`src/rtl/cdb_arbiter.sv`:
```
`default_nettype none
// +--------------------------------------------------------------------------+
// | cdb_arbiter: per-unit 2-deep result queues, round-robin CDB broadcast.   |
// | Revision: 1.0                                                            |
// +--------------------------------------------------------------------------+

package common_pkg;
  localparam int CDB_TAG_W  = 6;
  localparam int CDB_DATA_W = 32;

  typedef struct packed {
    logic                  valid;
    logic [CDB_TAG_W-1:0]  tag;
    logic [CDB_DATA_W-1:0] data;
  } cdb_t;
endpackage

module cdb_arbiter #(
  parameter int NUM_SRC = 3,
  parameter int DEPTH   = 2,
  parameter int TAG_W   = common_pkg::CDB_TAG_W,
  parameter int DATA_W  = common_pkg::CDB_DATA_W,
  localparam int SEL_W  = (NUM_SRC > 1) ? $clog2(NUM_SRC) : 1
) (
  input  logic                             clk,
  input  logic                             reset,
  input  logic                             flush,
  input  logic [NUM_SRC-1:0]               req_valid,
  input  logic [NUM_SRC-1:0][TAG_W-1:0]    req_tag,
  input  logic [NUM_SRC-1:0][DATA_W-1:0]   req_data,
  output logic [NUM_SRC-1:0]               req_ready,
  output common_pkg::cdb_t                 cdb_out,
  output logic [SEL_W-1:0]                 grant_src
);

  localparam int PTR_W = $clog2(DEPTH);
  localparam int CNT_W = $clog2(DEPTH + 1);
  localparam logic [CNT_W-1:0] c_depth   = CNT_W'(DEPTH);
  localparam logic [SEL_W-1:0] c_last    = SEL_W'(NUM_SRC - 1);
  localparam logic [SEL_W:0]   c_num_src = (SEL_W + 1)'(NUM_SRC);

  logic [NUM_SRC-1:0]             w_enq;
  logic [NUM_SRC-1:0]             w_deq;
  logic [NUM_SRC-1:0]             w_nonempty;
  logic [NUM_SRC-1:0][TAG_W-1:0]  w_head_tag;
  logic [NUM_SRC-1:0][DATA_W-1:0] w_head_data;

  logic             w_found;
  logic [SEL_W-1:0] w_win;
  logic [SEL_W:0]   w_scan;
  logic [SEL_W-1:0] w_rr_next;
  logic [SEL_W-1:0] r_rr_ptr;

  for (genvar i = 0; i < NUM_SRC; i++) begin : g_src
    logic [TAG_W-1:0]  r_tag_mem  [DEPTH];
    logic [DATA_W-1:0] r_data_mem [DEPTH];
    logic [PTR_W-1:0]  r_wr_ptr;
    logic [PTR_W-1:0]  r_rd_ptr;
    logic [CNT_W-1:0]  r_count;

    // Readiness looks only at registered occupancy, never at this cycle's grant.
    assign req_ready[i]      = !reset && !flush && (r_count < c_depth);
    assign w_enq[i]          = req_valid[i] && req_ready[i];
    assign w_deq[i]          = w_found && (w_win == SEL_W'(i)) && !flush;
    assign w_nonempty[i]     = (r_count != '0);
    assign w_head_tag[i]     = r_tag_mem[r_rd_ptr];
    assign w_head_data[i]    = r_data_mem[r_rd_ptr];

    always_ff @(posedge clk or posedge reset) begin
      if (reset) begin
        r_wr_ptr <= '0;
        r_rd_ptr <= '0;
        r_count  <= '0;
      end else if (flush) begin
        r_wr_ptr <= '0;
        r_rd_ptr <= '0;
        r_count  <= '0;
      end else begin
        if (w_enq[i]) r_wr_ptr <= r_wr_ptr + 1'b1;
        if (w_deq[i]) r_rd_ptr <= r_rd_ptr + 1'b1;
        case ({w_enq[i], w_deq[i]})
          2'b10:   r_count <= r_count + 1'b1;
          2'b01:   r_count <= r_count - 1'b1;
          default: r_count <= r_count;
        endcase
      end
    end

    always_ff @(posedge clk) begin
      if (w_enq[i]) begin
        r_tag_mem[r_wr_ptr]  <= req_tag[i];
        r_data_mem[r_wr_ptr] <= req_data[i];
      end
    end
  end

  // First non-empty queue at or after the round-robin pointer, wrapping.
  always_comb begin
    w_found = 1'b0;
    w_win   = '0;
    w_scan  = '0;
    for (int k = 0; k < NUM_SRC; k++) begin
      w_scan = {1'b0, r_rr_ptr} + (SEL_W + 1)'(k);
      if (w_scan >= c_num_src) w_scan = w_scan - c_num_src;
      if (!w_found && w_nonempty[w_scan[SEL_W-1:0]]) begin
        w_found = 1'b1;
        w_win   = w_scan[SEL_W-1:0];
      end
    end
  end

  assign w_rr_next = (w_win == c_last) ? '0 : w_win + 1'b1;

  always_ff @(posedge clk or posedge reset) begin
    if (reset) begin
      cdb_out   <= '0;
      grant_src <= '0;
      r_rr_ptr  <= '0;
    end else if (flush) begin
      cdb_out.valid <= 1'b0;
    end else if (w_found) begin
      cdb_out.valid <= 1'b1;
      cdb_out.tag   <= w_head_tag[w_win];
      cdb_out.data  <= w_head_data[w_win];
      grant_src     <= w_win;
      r_rr_ptr      <= w_rr_next;
    end else begin
      cdb_out.valid <= 1'b0;
    end
  end

endmodule
`default_nettype wire
```
`config.mk`:
```
export PLATFORM = asap7
export DESIGN_NAME = cdb_arbiter
export DESIGN_NICKNAME = d
export VERILOG_FILES = /design/src/rtl/cdb_arbiter.sv
export SDC_FILE = /design/constraint.sdc
export NUM_CORES = 1
export LEC_CHECK = 0
export ABC_AREA = 1
export BUFFER_PORTS_ARGS = -buffer_cell BUFx4_ASAP7_75t_R
export CAP_MARGIN = 0
export CORE_ASPECT_RATIO = 0.75
export CORE_MARGIN = 1.2
export CORE_UTILIZATION = 59
export CORNER = BC
export DETAILED_ROUTE_END_ITERATION = 8
export MAX_ROUTING_LAYER = M5
export PLACE_DENSITY_LB_ADDON = 0.05
export SLEW_MARGIN = 25
export SYNTH_ARGS = -nofsm -noshare
export SYNTH_HDL_FRONTEND = slang
export SYNTH_SLANG_ARGS = --single-unit
```
`constraint.sdc`:
```
# times in ps, capacitances in fF
create_clock -name clk -period 289 [get_ports clk]
set_input_delay 43.35 -clock clk [delete_from_list [all_inputs] [get_ports clk]]
set_output_delay 43.35 -clock clk [all_outputs]
set_load 5 [all_outputs]
```
---- Word level (Yosys, flattened, before mapping) ----
Memories as Yosys holds them, arrays and structs flattened.
Cells that the tools add are included.
word-level totals
  register bits ........................... 55
  input bits .............................. 120
  output and inout port bits .............. 44
  RAM bits ................................ 228
  word-level logic and storage cells ...... 136
  memories ................................ 6
cells by class
  mux-type cells .......................... 46
  eq/ne operators ......................... 8
  reduce and logical (&&, ||, !) cells .... 33
  $lt $le $gt $ge ......................... 10
  $add $sub $neg .......................... 18
  bitwise gates (word level) .............. 1
memory list
  memory               depth  bits a word  read ports  clocked after Yosys merged registers in  write ports  RTL line  RTL
  g_src[0].r_data_mem  2      32           1           0                                        1            56        logic [DATA_W-1:0] r_data_mem [DEPTH];
  g_src[1].r_data_mem  2      32           1           0                                        1            56
  g_src[2].r_data_mem  2      32           1           0                                        1            56
  g_src[0].r_tag_mem   2      6            1           0                                        1            55        logic [TAG_W-1:0] r_tag_mem [DEPTH];
  g_src[1].r_tag_mem   2      6            1           0                                        1            55
  g_src[2].r_tag_mem   2      6            1           0                                        1            55
operator list
  cell                   number
  $bmux W32 S2           1
  $mux W32               1
  $mux W1                26
  $mux W2                10
  $reduce_bool A2 Y1     9
  $logic_and A1 B1 Y1    15
  $bmux W6 S2            1
  $lt A2 B3 Y1 const B   4
  $pmux W2 S2            3
  $reduce_bool A3 Y1     3
  $add A2 B1 Y2 const B  4
  $eq A2 B1 Y1 const B   4
  $eq A2 B2 Y1 const B   4
  $add A1 B1 Y1 const B  6
  $bmux W1 S2            3
  $ge A3 B2 Y1 const B   2
  $lt A2 B2 Y1 const B   3
  $mux W6                1
  $sub A2 B1 Y2 const B  3
  $sub A2 B2 Y2 const B  3
  $logic_not A1 Y1       4
  $add A2 B1 Y3 const B  1
  $add A2 B2 Y3 const B  1
  $ge A2 B2 Y1 const B   1
  other kinds (3)        3

---- Depth between registers and ports, before layout ----
Gate-level depths: netlist of the first run.
  depth in word-level cells ............... 17
  depth in mapped cells ................... 14
  mapped depth without buffers ............ 13

---- Worst setup path after synthesis of the first run ----
OpenSTA, ideal clock, no wires.
  path type ............................... flip-flop to flip-flop
  start ................................... register r_rr_ptr[0]
  end ..................................... register cdb_out[31] in the netlist's numbering
  path buffers ............................ 2
  setup time .............................. 14.9 ps
  setup slack ............................. 38.3 ps
  stages on the path, launching flop included .. 13
  arrival ................................. 235.8 ps
  period minus slack after synthesis ...... 250.7 ps
  required time ........................... 274.1 ps
  path through ............................ DFFASRHQNx1 -> XOR2x2 -> NOR2x1 -> OAI21x1 -> NOR2x1 -> NAND3x1 -> OAI21x1 -> BUFx6f -> INVx3 -> BUFx4f -> OA21x2 -> NAND2x1 -> AOI21x1
on the way
  longest elaborated chain between the ends .. 13
  elaborated cells between the ends (all ways) .. 30
  classes of those cells .................. add/sub: 5; order compare: 3; mux: 17; reduce/logical: 5
RTL lines
  item                                                                    RTL line  RTL
  start, declared                                                         52        logic [SEL_W-1:0] r_rr_ptr;
  start signal, assigned                                                  126       r_rr_ptr <= w_rr_next;
  parallel branches: the longest is 13 deep, another holds $add A2 B1 Y3  -
  end, declared                                                           32        output common_pkg::cdb_t cdb_out,
Several ways; the timed one is not identified. The select of a mux whose other input is x is not followed.
A chain may end at the register's enable or synchronous reset.

---- Final worst setup path of the first run ----
  start ................................... register g_src[2].r_count[1]
  end ..................................... register cdb_out[23] in the netlist's numbering
on the way
  longest elaborated chain between the ends .. 12
  elaborated cells between the ends (all ways) .. 20
  classes of those cells .................. mux: 14; reduce/logical: 6
RTL lines
  item                            RTL line  RTL
  start, declared                 59        logic [CNT_W-1:0] r_count;
  start signal, assigned          82        2'b10: r_count <= r_count + 1'b1;
  start signal, assigned          83        2'b01: r_count <= r_count - 1'b1;
  start signal, assigned          84        default: r_count <= r_count;
  $reduce_bool A2 Y1 (*)          65        assign w_nonempty[i] = (r_count != '0);
  $bmux W1 S2                     105       if (!w_found && w_nonempty[w_scan[SEL_W-1:0]]) begin
  $mux W1 (not written as such)   105
  $mux W1                         105
  $logic_not A1 Y1                105
  $logic_and A1 B1 Y1             105
  $mux W1                         105
  $logic_not A1 Y1                105
  $logic_and A1 B1 Y1             105
  $mux W2                         105
  $bmux W32 S2                    124       cdb_out.data <= w_head_data[w_win];
  $mux W32 (not written as such)  124
Every way passes the cells marked *; elsewhere a longest branch is shown, timed or not. The select of a mux whose other input is x is not followed.

==> flow_summary.toml, run 1 <==
[run_status]
status = "complete, no violations"

[layout]
area.growth.synth_to_final_pct = 23.0
final_cell_mix = "NAND2x1 (247), BUFx2 (238), OA21x2 (230)"
layout.nets = 2016
n_fill_cell = 1613
final_layout_size_suffix_gt1_frac = 0.428
mostFrequentLayoutCell = "NAND2x1"
diodes = 0
seqCellArea_sq_um = 87.0
multi_input_area_sq_um = 93.9

[worst_setup_path]
cp_cell_sequence = "NAND2x2, INVx1, NOR2x1, NOR2x1, NAND2x1, NOR2x1, NAND3x1, OAI21x1, BUFx6f, NAND2x1, AOI21x1, OAI22x1"
end_kind = "register"
worstSetupPathType = "register to register"
path_max_fanout = 29
slowest_stage = "DFFASRHQNx1"
cp.required_ps = 349
worstSetupStartpointType = "register"
cp_common_cell = "NOR2x1"
cpPeakStageDelay_ps = 56
worstPathArrival_ps = 344

[detailed_routing]
routedWlPerCell_um = 2.02
ant_nets = 0
wl_m3_um = 2100
drt-total-wl_um = 4100
dr_wl_m4_um = 305
drc = 0
first_pass_iters = 4
dr.first_iter.drc_count = 297
num_vias = 13900
drt-m2-wl_um = 1550
via_per_inst = 6.86

[placement]
dp_hpwl_um = 2830
portBuffers = 163
gp_congestion = 0.591

[clock_tree]
cts_made_buffers = 31
cts_root_buf = "BUFx4"
cts_setup_buffers = 0
clkTransAtPathRegs_ps = 13
cts_sinks = 282
clock_latency_ps = 78
htreeDepth = 1
cts_tree = "done"
clockBufferDepth = 3

[die]
core-area_sq_um = 321
rows = 57
fp.dieH_um = 18.1
pin_count = 164
die_w_um = 23.3
die_area_sq_um = 422
start_util = 0.603

[pwr]
p_leak_uw = 0.145
p_per_area_nw_per_um2 = 38600
power_uw = 9190
peakVddDrop_mv = 13.8

[synth]
ys_ff_latch = 282
synth_cell_types = 29
synthCells = 1475
avgSynthCellArea_sq_um = 0.131
yosysSeqAreaShare = 0.449
synth_warnings = 1
syn-cell-area_sq_um = 194

[global_route]
grt_usage = 0.151
grt_pass1_wl_um = 6460
gr-total-overflow = 0
grt_pass1_vias = 13000
grt_max_degree = 47

[timing]
rsz0062_at_grt = "false"
min_period_ps = 285
finalClockSkew_ps = 6.67
tightest_slew_ps = 107
setup_tns_ps = 0
maxSlewHeadroom = 0.665
hold_violations = 0
setup-violations-final = 0
fin_crit_sh = 0.985
maxSlewViolCount = 0
max_freq_mhz = 3510

[job]
max_cap_viol_count = 0

[min_path]
min_path_type = "primary input to register"
stage by stage:
| stage | worst slack (ps) | std cells | utilization | cell area [sq um] | hold WS (ps) |
|---|---|---|---|---|---|
| 2_1_floorplan | 38.3 | 1528 | - | 196 | 37.9 |
| 4_1_cts | 13.8 | 2029 | 0.742 | 238 | 0.656 |
| 6_report | 4.22 | 2030 | 0.742 | 238 | 6.18 |
| 3_5_place_dp | 18.2 | 1746 | 0.665 | 213 | 38.9 |
| 5_1_grt | 0.437 | 2030 | 0.742 | 238 | 0.933 |
| 3_3_place_gp | 25.4 | 1746 | 0.665 | 213 | 39.0 |
state kept, by name, indices dropped and copies added (netlist names):
name and count:
grant_src 2, g_src.r_wr_ptr 3, g_src.r_tag_mem 36, g_src.r_count 6
g_src.r_data_mem 192, r_rr_ptr 1, g_src.r_rd_ptr 3, cdb_out 39
final timing paths:
path                                                 start                                 end  slack (ps)  depth (start not counted)
hold / removal                                  req_tag[5]  g_src[0].r_tag_mem[0][5]$_DFFE_PP_           6                          4
hold reg to reg                     cdb_out[5]$_DFFE_PP0P_              cdb_out[5]$_DFFE_PP0P_          40                          1
max in group asynchronous                            reset             cdb_out[24]$_DFFE_PP0P_         236                          4
setup / recovery           g_src[2].r_count[1]$_DFFE_PP0P_             cdb_out[23]$_DFFE_PP0P_           4                         12
setup reg to reg           g_src[2].r_count[1]$_DFFE_PP0P_             cdb_out[23]$_DFFE_PP0P_           4                         12
min in group asynchronous                            reset     g_src[1].r_count[1]$_DFFE_PP0P_           9                          4
Yosys cell counts, drive strengths merged:
library cell	n	area share
AND4	1	0.00053
TIEHI	1	0.00023
XNOR2	1	0.00083
AO21	162	0.073
DFFHQN	228	0.34
AOI22	1	0.00075
BUF	104	0.042
AOI21	42	0.025
INV	108	0.025
XOR2	3	0.0025
NAND2	253	0.11
OR2	74	0.033
OAI21	12	0.0072
OR5	1	0.00060
NAND3	4	0.0033
DFFASRHQN	54	0.11
OAI22	37	0.028
OA21	230	0.12
AND5	2	0.0012
AND3	44	0.020
NOR2	103	0.047
OR3	1	0.00045
AND2	9	0.0041
where the power goes:
group	total, uW	switching [uW]	leakage (uW)	internal, uW
Combinational	4930	2620	0.0983	2310
Sequential	3060	453	0.0396	2610
Clock	1210	520	0.00677	686
Total	9190	3590	0.145	5600
cells by family (layout without fill, tap and decap cells):
| family | Yosys count | after routing | synth area share |
|---|---|---|---|
| and+or+nand+nor | 492 | 492 | 0.225 |
| xor gates and xnor gates | 4 | 4 | 0.00332 |
| other | 1 | 54 | 0.000226 |
| AOI/OAI and AO/OA | 484 | 484 | 0.256 |
| DFF | 282 | 282 | 0.449 |
| buffers and inverters | 212 | 600 | 0.0664 |
final cells by class:
type,count,share of cell area
Multi-Input combinational cell,980,0.394
Sequential cell,282,0.365
Timing Repair Buffer,439,0.163
Clock buffer,51,0.0331
Inverter,108,0.0203
Tap cell,114,0.0140
Tie cell,54,0.00992
Clock inverter,2,0.000612
critical path, delay by kind of cell (launching register included):
kind                   cells  cell delay [ps]
AOI/OAI and AO/OA          3               43
buffers and inverters      2               43
DFF                        1               56
and+or+nand+nor            7              104
per-layer routing:
metal	vias to the layer above	share of wire	track usage
M2	7549	0.38	0.269
M1	5600	-	-
M4	146	0.074	0.0229
M6	0	0	-
M7	-	0	-
M3	624	0.51	0.249
M5	0	0.033	0.0215
timing repair:
item,CTS,global route
gates resized for setup,0,0
hold buffers,230,1
endpoints found under the hold margin,244,1
(Power assumes the default switching activity.)
==> run 2: changes to the inputs <==
Settings changed: PLACE_DENSITY_LB_ADDON 0.05 to 0.08.
==> flow_summary.toml, run 2 (synthesized netlist as in run 1, its figures left out) <==
[die]
start_util = 0.603
pin_count = 164
fp.dieH_um = 18.1
rows = 57
die_area_sq_um = 422
core-area_sq_um = 321
die_w_um = 23.3

[pwr]
swShare = 0.393
p_per_area_nw_per_um2 = 38400
combPwrFrac = 0.544
p_leak_uw = 0.144
clkPwrFrac = 0.122
p_int_uw = 5540
power_uw = 9130
peakVddDrop_mv = 16.8
pwr-share-seq = 0.334
p_switching_uw = 3590

[detailed_routing]
first_pass_iters = 4
dr.first_iter.drc_count = 254
drt-total-wl_um = 4120
drc = 0
ant_nets = 0
via_per_inst = 6.80
num_vias = 13900
routedWlPerCell_um = 2.02

[layout]
regMostFlops = "g_src.r_data_mem"
final_cell_mix = "NAND2x1 (246), BUFx2 (246), OA21x2 (230)"
largestRegisters = "g_src.r_data_mem (192), cdb_out (39), g_src.r_tag_mem (36)"
final_layout_size_suffix_gt1_frac = 0.431
area.growth.synth_to_final_pct = 22.9
final_cell_count_no_fill = 2042
largest_reg_flops = 192
layout.nets = 2025
diodes = 0

[timing]
fin_crit_sh = 0.983
fin_ws_ps = 4.84
min_period_ps = 284
hold_violations = 0
maxSlewViolCount = 0
finalClockSkew_ps = 6.67
setup_tns_ps = 0
rsz0062_at_grt = "false"
max_freq_mhz = 3520
tightest_slew_ps = 136
setup-violations-final = 0
maxSlewHeadroom = 0.576

[worst_setup_path]
end_kind = "register"
worstSetupStartpointType = "register"
crit_buf_inv = 2
critPathTopFamily = "simple AND/OR/NAND/NOR gates"
slowest_stage = "DFFASRHQNx1"
cpPeakStageDelay_ps = 58
worstSetupPathType = "register to register"
cp.required_ps = 348
path_max_fanout = 27
worstPathArrival_ps = 343
cp_cell_sequence = "NAND2x2, INVx2, NOR2x1, NOR2x1, NAND2x1, NOR2x1, NAND3x1, OAI21x1, BUFx6f, NAND2x1, AOI21x1, OAI22x1"
cp_common_cell = "NOR2x1"

[clock_tree]
cts_sinks = 282
cts_made_buffers = 31
cts_root_buf = "BUFx4"
clkTransAtPathRegs_ps = 13
clockBufferDepth = 3
htreeDepth = 1
cts_tree = "done"
clock_latency_ps = 79

[global_route]
grt_pass1_wl_um = 6550
gr-total-overflow = 0
grt_usage = 0.153
grt_max_degree = 59
grt_pass1_vias = 13400

[placement]
portBuffers = 163
gp_congestion = 0.624
dp_hpwl_um = 2870
dp.cells = 1751
pre_cts_ws_ps = 11.9

[job]
max_cap_viol_count = 0

[min_path]
min_path_type = "primary input to register"

[run_status]
status = "complete, no violations"
[run 2: cell types whose count changed in the layout (fill, tap and decap cells not counted), sizes merged]
cell / change
BUF: +11
INV: +1
[run 2: power groups by stage]
stage               registers, uW  logic, uW  clock network [uW]
finish                       3050       4970                1120
global route                 3080       5180                1170
CTS                          3050       4920                1120
detailed placement           3090       4840                   0
global placement             3090       4800                   0
floorplan                    3050       4220                   0
[run 2: final cells by class]
type | instances | area [sq um]
multi-input cells | 980 | 94.0
flip-flops and latches | 282 | 87.0
fillers | 1676 | 83.0
repair buffers | 448 | 39.0
clock buffers | 53 | 7.19
inverters | 108 | 4.83
well taps | 114 | 3.32
tie cells | 54 | 2.36
clock inverters | 3 | 0.160
[run 2: worst paths after layout]
kind | start | end | slack, ps | depth (start not counted)
max | g_src[1].r_count[0]$_DFFE_PP0P_ | cdb_out[29]$_DFFE_PP0P_ | 5 | 12
min | req_data[22] | g_src[0].r_data_mem[0][22]$_DFFE_PP_ | 6 | 4
max reg2reg | g_src[1].r_count[0]$_DFFE_PP0P_ | cdb_out[29]$_DFFE_PP0P_ | 5 | 12
min reg2reg | cdb_out[15]$_DFFE_PP0P_ | cdb_out[15]$_DFFE_PP0P_ | 40 | 1
max in group asynchronous | reset | cdb_out[34]$_DFFE_PP0P_ | 231 | 4
min in group asynchronous | reset | g_src[2].r_count[1]$_DFFE_PP0P_ | 7 | 4
[run 2: metrics by stage]
| step | hold slack (ps) | util | instance area [sq um] |
|---|---|---|---|
| after floorplan | 37.9 | - | 196 |
| after global placement | 39.3 | 0.664 | 213 |
| after detailed placement | 39.0 | 0.664 | 213 |
| after CTS | 1.25 | 0.739 | 237 |
| after global routing | 0.241 | 0.741 | 238 |
| final | 6.01 | 0.741 | 238 |
[run 2: worst reg2reg max path, delay by kind of cell (launching register included)]
kind | cells | stage delay, ps
AO/OA/AOI/OAI | 3 | 49
flip-flops | 1 | 58
AND/OR/NAND/NOR | 7 | 116
buffers and inverters | 2 | 43
[run 2: per-layer routing]
layer	share of wire	GRT usage	wire, um	vias up
M3	0.51	0.256	2120	690
M1	-	-	-	5621
M7	0	-	0	-
M2	0.37	0.263	1530	7429
M5	0.037	0.0250	154	0
M4	0.078	0.0255	322	151
M6	0	-	0	0
[run 2: repair_timing]
item / CTS / global route
gates resized for setup: 0 / 1
hold endpoints to repair: 245 / 0
setup buffers: 0 / 5
hold buffers: 230 / 0
endpoints found under the setup margin: 0 / 21
==> run 3: changes to the inputs <==
Settings changed: ABC_AREA 1 to not set.
==> flow_summary.toml, run 3 <==
[run_status]
status = "complete, no violations"

[clock_tree]
cts_resized = 0
cts_hold_buf = 233
clockBufferDepth = 3
htreeDepth = 1
cts_made_buffers = 30
clkTransAtPathRegs_ps = 14
cts_setup_buffers = 0
cts_root_buf = "BUFx4"
cts_tree = "done"
cts_sinks = 282
clock_latency_ps = 76

[detailed_routing]
drc = 0
dr.first_iter.drc_count = 361
ant_nets = 0
num_vias = 13600
first_pass_iters = 4
routedWlPerCell_um = 1.89
drt-total-wl_um = 3820
via_per_inst = 6.72

[timing]
setup_tns_ps = 0
min_period_ps = 257
hold_violations = 0
fin_crit_sh = 0.890
maxSlewHeadroom = 0.575
rsz0062_at_grt = "false"
maxSlewViolCount = 0
tightest_slew_ps = 136
fin_ws_ps = 31.7
max_freq_mhz = 3890
finalClockSkew_ps = 5.42
setup-violations-final = 0

[worst_setup_path]
worstReg2RegEnd = "cdb_out[6]$_DFFE_PP0P_"
crit_end = "cdb_out[6]$_DFFE_PP0P_"
worstSetupPathType = "register to register"
cp.depth = 6
crit-reg2reg-launch = "g_src[1].r_count[0]$_DFFE_PP0P_"
worstPathArrival_ps = 326
rrSetupSlack_ps = 32
crit_start = "g_src[1].r_count[0]$_DFFE_PP0P_"
cp_cell_sequence = "NAND2x1, AND5x2, NOR3x1, BUFx3, OA211x2, OA22x2"
crit_buf_inv = 1
cp.required_ps = 358
slowest_stage = "DFFASRHQNx1"
cpPeakStageDelay_ps = 57
r2r_cells = 6
path_max_fanout = 23
worstSetupStartpointType = "register"
critPathTopFamily = "simple AND/OR/NAND/NOR gates"
end_kind = "register"

[synth]
synth_top_area_share = 0.349
synth_common_cells = "AO21x1 (267), NOR2x1 (234), DFFHQNx1 (228), INVx1 (165), NAND2x1 (123)"
synthCells = 1475
yosysSeqAreaShare = 0.457
synth_cell_types = 33
synth_compound_area_frac = 0.244
ys_ff_latch = 282
synth_comb_area_leader = "compound AO/OA/AOI/OAI gates"
synth_xor_area_frac = 0.00506
async_reset_ff_frac = 0.191
synth_simple_gate_area_frac = 0.208
synth_warnings = 1
synth_most_common_cell = "AO21x1"
synth.area.top_cells = "DFFHQNx1 (35%), AO21x1 (12%), NOR2x1 (11%), DFFASRHQNx1 (11%), OA21x2 (6.5%)"
synthAdderAreaFrac = 0
avgSynthCellArea_sq_um = 0.129
syn-cell-area_sq_um = 190
synth_flop_cell = "DFFHQNx1"
synth_area_leader_cell = "DFFHQNx1"

[layout]
n_fill_cell = 1712
final_layout_size_suffix_gt1_frac = 0.374
layout.nets = 2006
regMostFlops = "g_src.r_data_mem"
seqCellArea_sq_um = 87.0
final_util = 0.730
largest_reg_flops = 192
area.growth.synth_to_final_pct = 22.2
final_cell_mix = "AO21x1 (267), BUFx2 (245), NOR2x1 (234)"
diodes = 0
mostFrequentLayoutCell = "AO21x1"
multi_input_area_sq_um = 87.0
largestRegisters = "g_src.r_data_mem (192), cdb_out (39), g_src.r_tag_mem (36)"

[global_route]
grt_usage = 0.144
m3_usage = 0.241
use_m4 = 0.0256
grt_pass1_vias = 13000
gr-total-overflow = 0
use_m2 = 0.245
grt_max_degree = 52
grt-busiest-layer = "M2"
grt_pass1_wl_um = 6160

[die]
die_area_sq_um = 415
start_util = 0.598
pin_count = 164
rows = 57
die_w_um = 23.1
fp.dieH_um = 18.0
core-area_sq_um = 318

[placement]
gp_congestion = 0.611
portBuffers = 163
pre_cts_ws_ps = 40.9
dp_hpwl_um = 2710

[pwr]
peakVddDrop_mv = 11.0
p_leak_uw = 0.136
p_per_area_nw_per_um2 = 30500

[job]
max_cap_viol_count = 0

[min_path]
min_path_type = "primary input to async pin"
[run 3: layout make-up]
type	instances	share of cell area
tie	54	0.0102
sequential	282	0.374
timing repair buffer	437	0.164
multi-input combinational	915	0.374
inverter	166	0.0313
tap	114	0.0143
clock buffer	54	0.0319
[run 3: worst min path at each step]
stage | from | to | slack, ps | depth (start not counted)
2_1_floorplan | g_src[1].r_data_mem[0][21]$_DFFE_PP_ | g_src[1].r_data_mem[0][21]$_DFFE_PP_ | 44 | 2
3_3_place_gp | g_src[1].r_data_mem[0][21]$_DFFE_PP_ | g_src[1].r_data_mem[0][21]$_DFFE_PP_ | 46 | 2
3_5_place_dp | g_src[1].r_data_mem[0][21]$_DFFE_PP_ | g_src[1].r_data_mem[0][21]$_DFFE_PP_ | 46 | 2
4_1_cts | flush | g_src[0].r_count[1]$_DFFE_PP0P_ | 5 | 4
5_1_grt | flush | g_src[0].r_count[1]$_DFFE_PP0P_ | 3 | 4
6_report | reset | cdb_out[31]$_DFFE_PP0P_ | 8 | 5
[run 3: tightest hold or removal path, delay by kind of cell]
kind | cells | cell delay (ps)
buf+inv | 5 | 63
[run 3: power by group]
part / total [uW] / leakage, uW / internal [uW] / switching (uW)
clock: 1130 / 0.00607 / 619 / 509
combinational: 3280 / 0.0890 / 1840 / 1450
sequential: 2690 / 0.0407 / 2320 / 369
total: 7100 / 0.136 / 4780 / 2320
[run 3: metal layers]
layer | vias up | part of all wire | wire [um]
M1 | 5608 | - | -
M6 | 0 | 0 | 0
M2 | 7203 | 0.37 | 1410
M5 | 0 | 0.038 | 146
M7 | - | 0 | 0
M4 | 152 | 0.079 | 300
M3 | 620 | 0.51 | 1960
[run 3: metrics by stage]
step | area (sq um) | total power (uW) | cells | hold slack [ps]
finish | 232 | 7100 | 2022 | 8.14
floorplan | 193 | 5440 | 1528 | 44.4
global route | 232 | 7330 | 2022 | 3.04
CTS | 232 | 7110 | 2022 | 5.41
global placement | 208 | 5910 | 1735 | 45.6
detailed placement | 208 | 5940 | 1735 | 46.2
[run 3: cells by family (layout without fill, tap and decap cells)]
logic type,count (synthesis),after routing
compound gates,469,469
xor+xnor,6,6
buf+inv,277,657
flops,282,282
other cells,1,54
simple gates,440,440
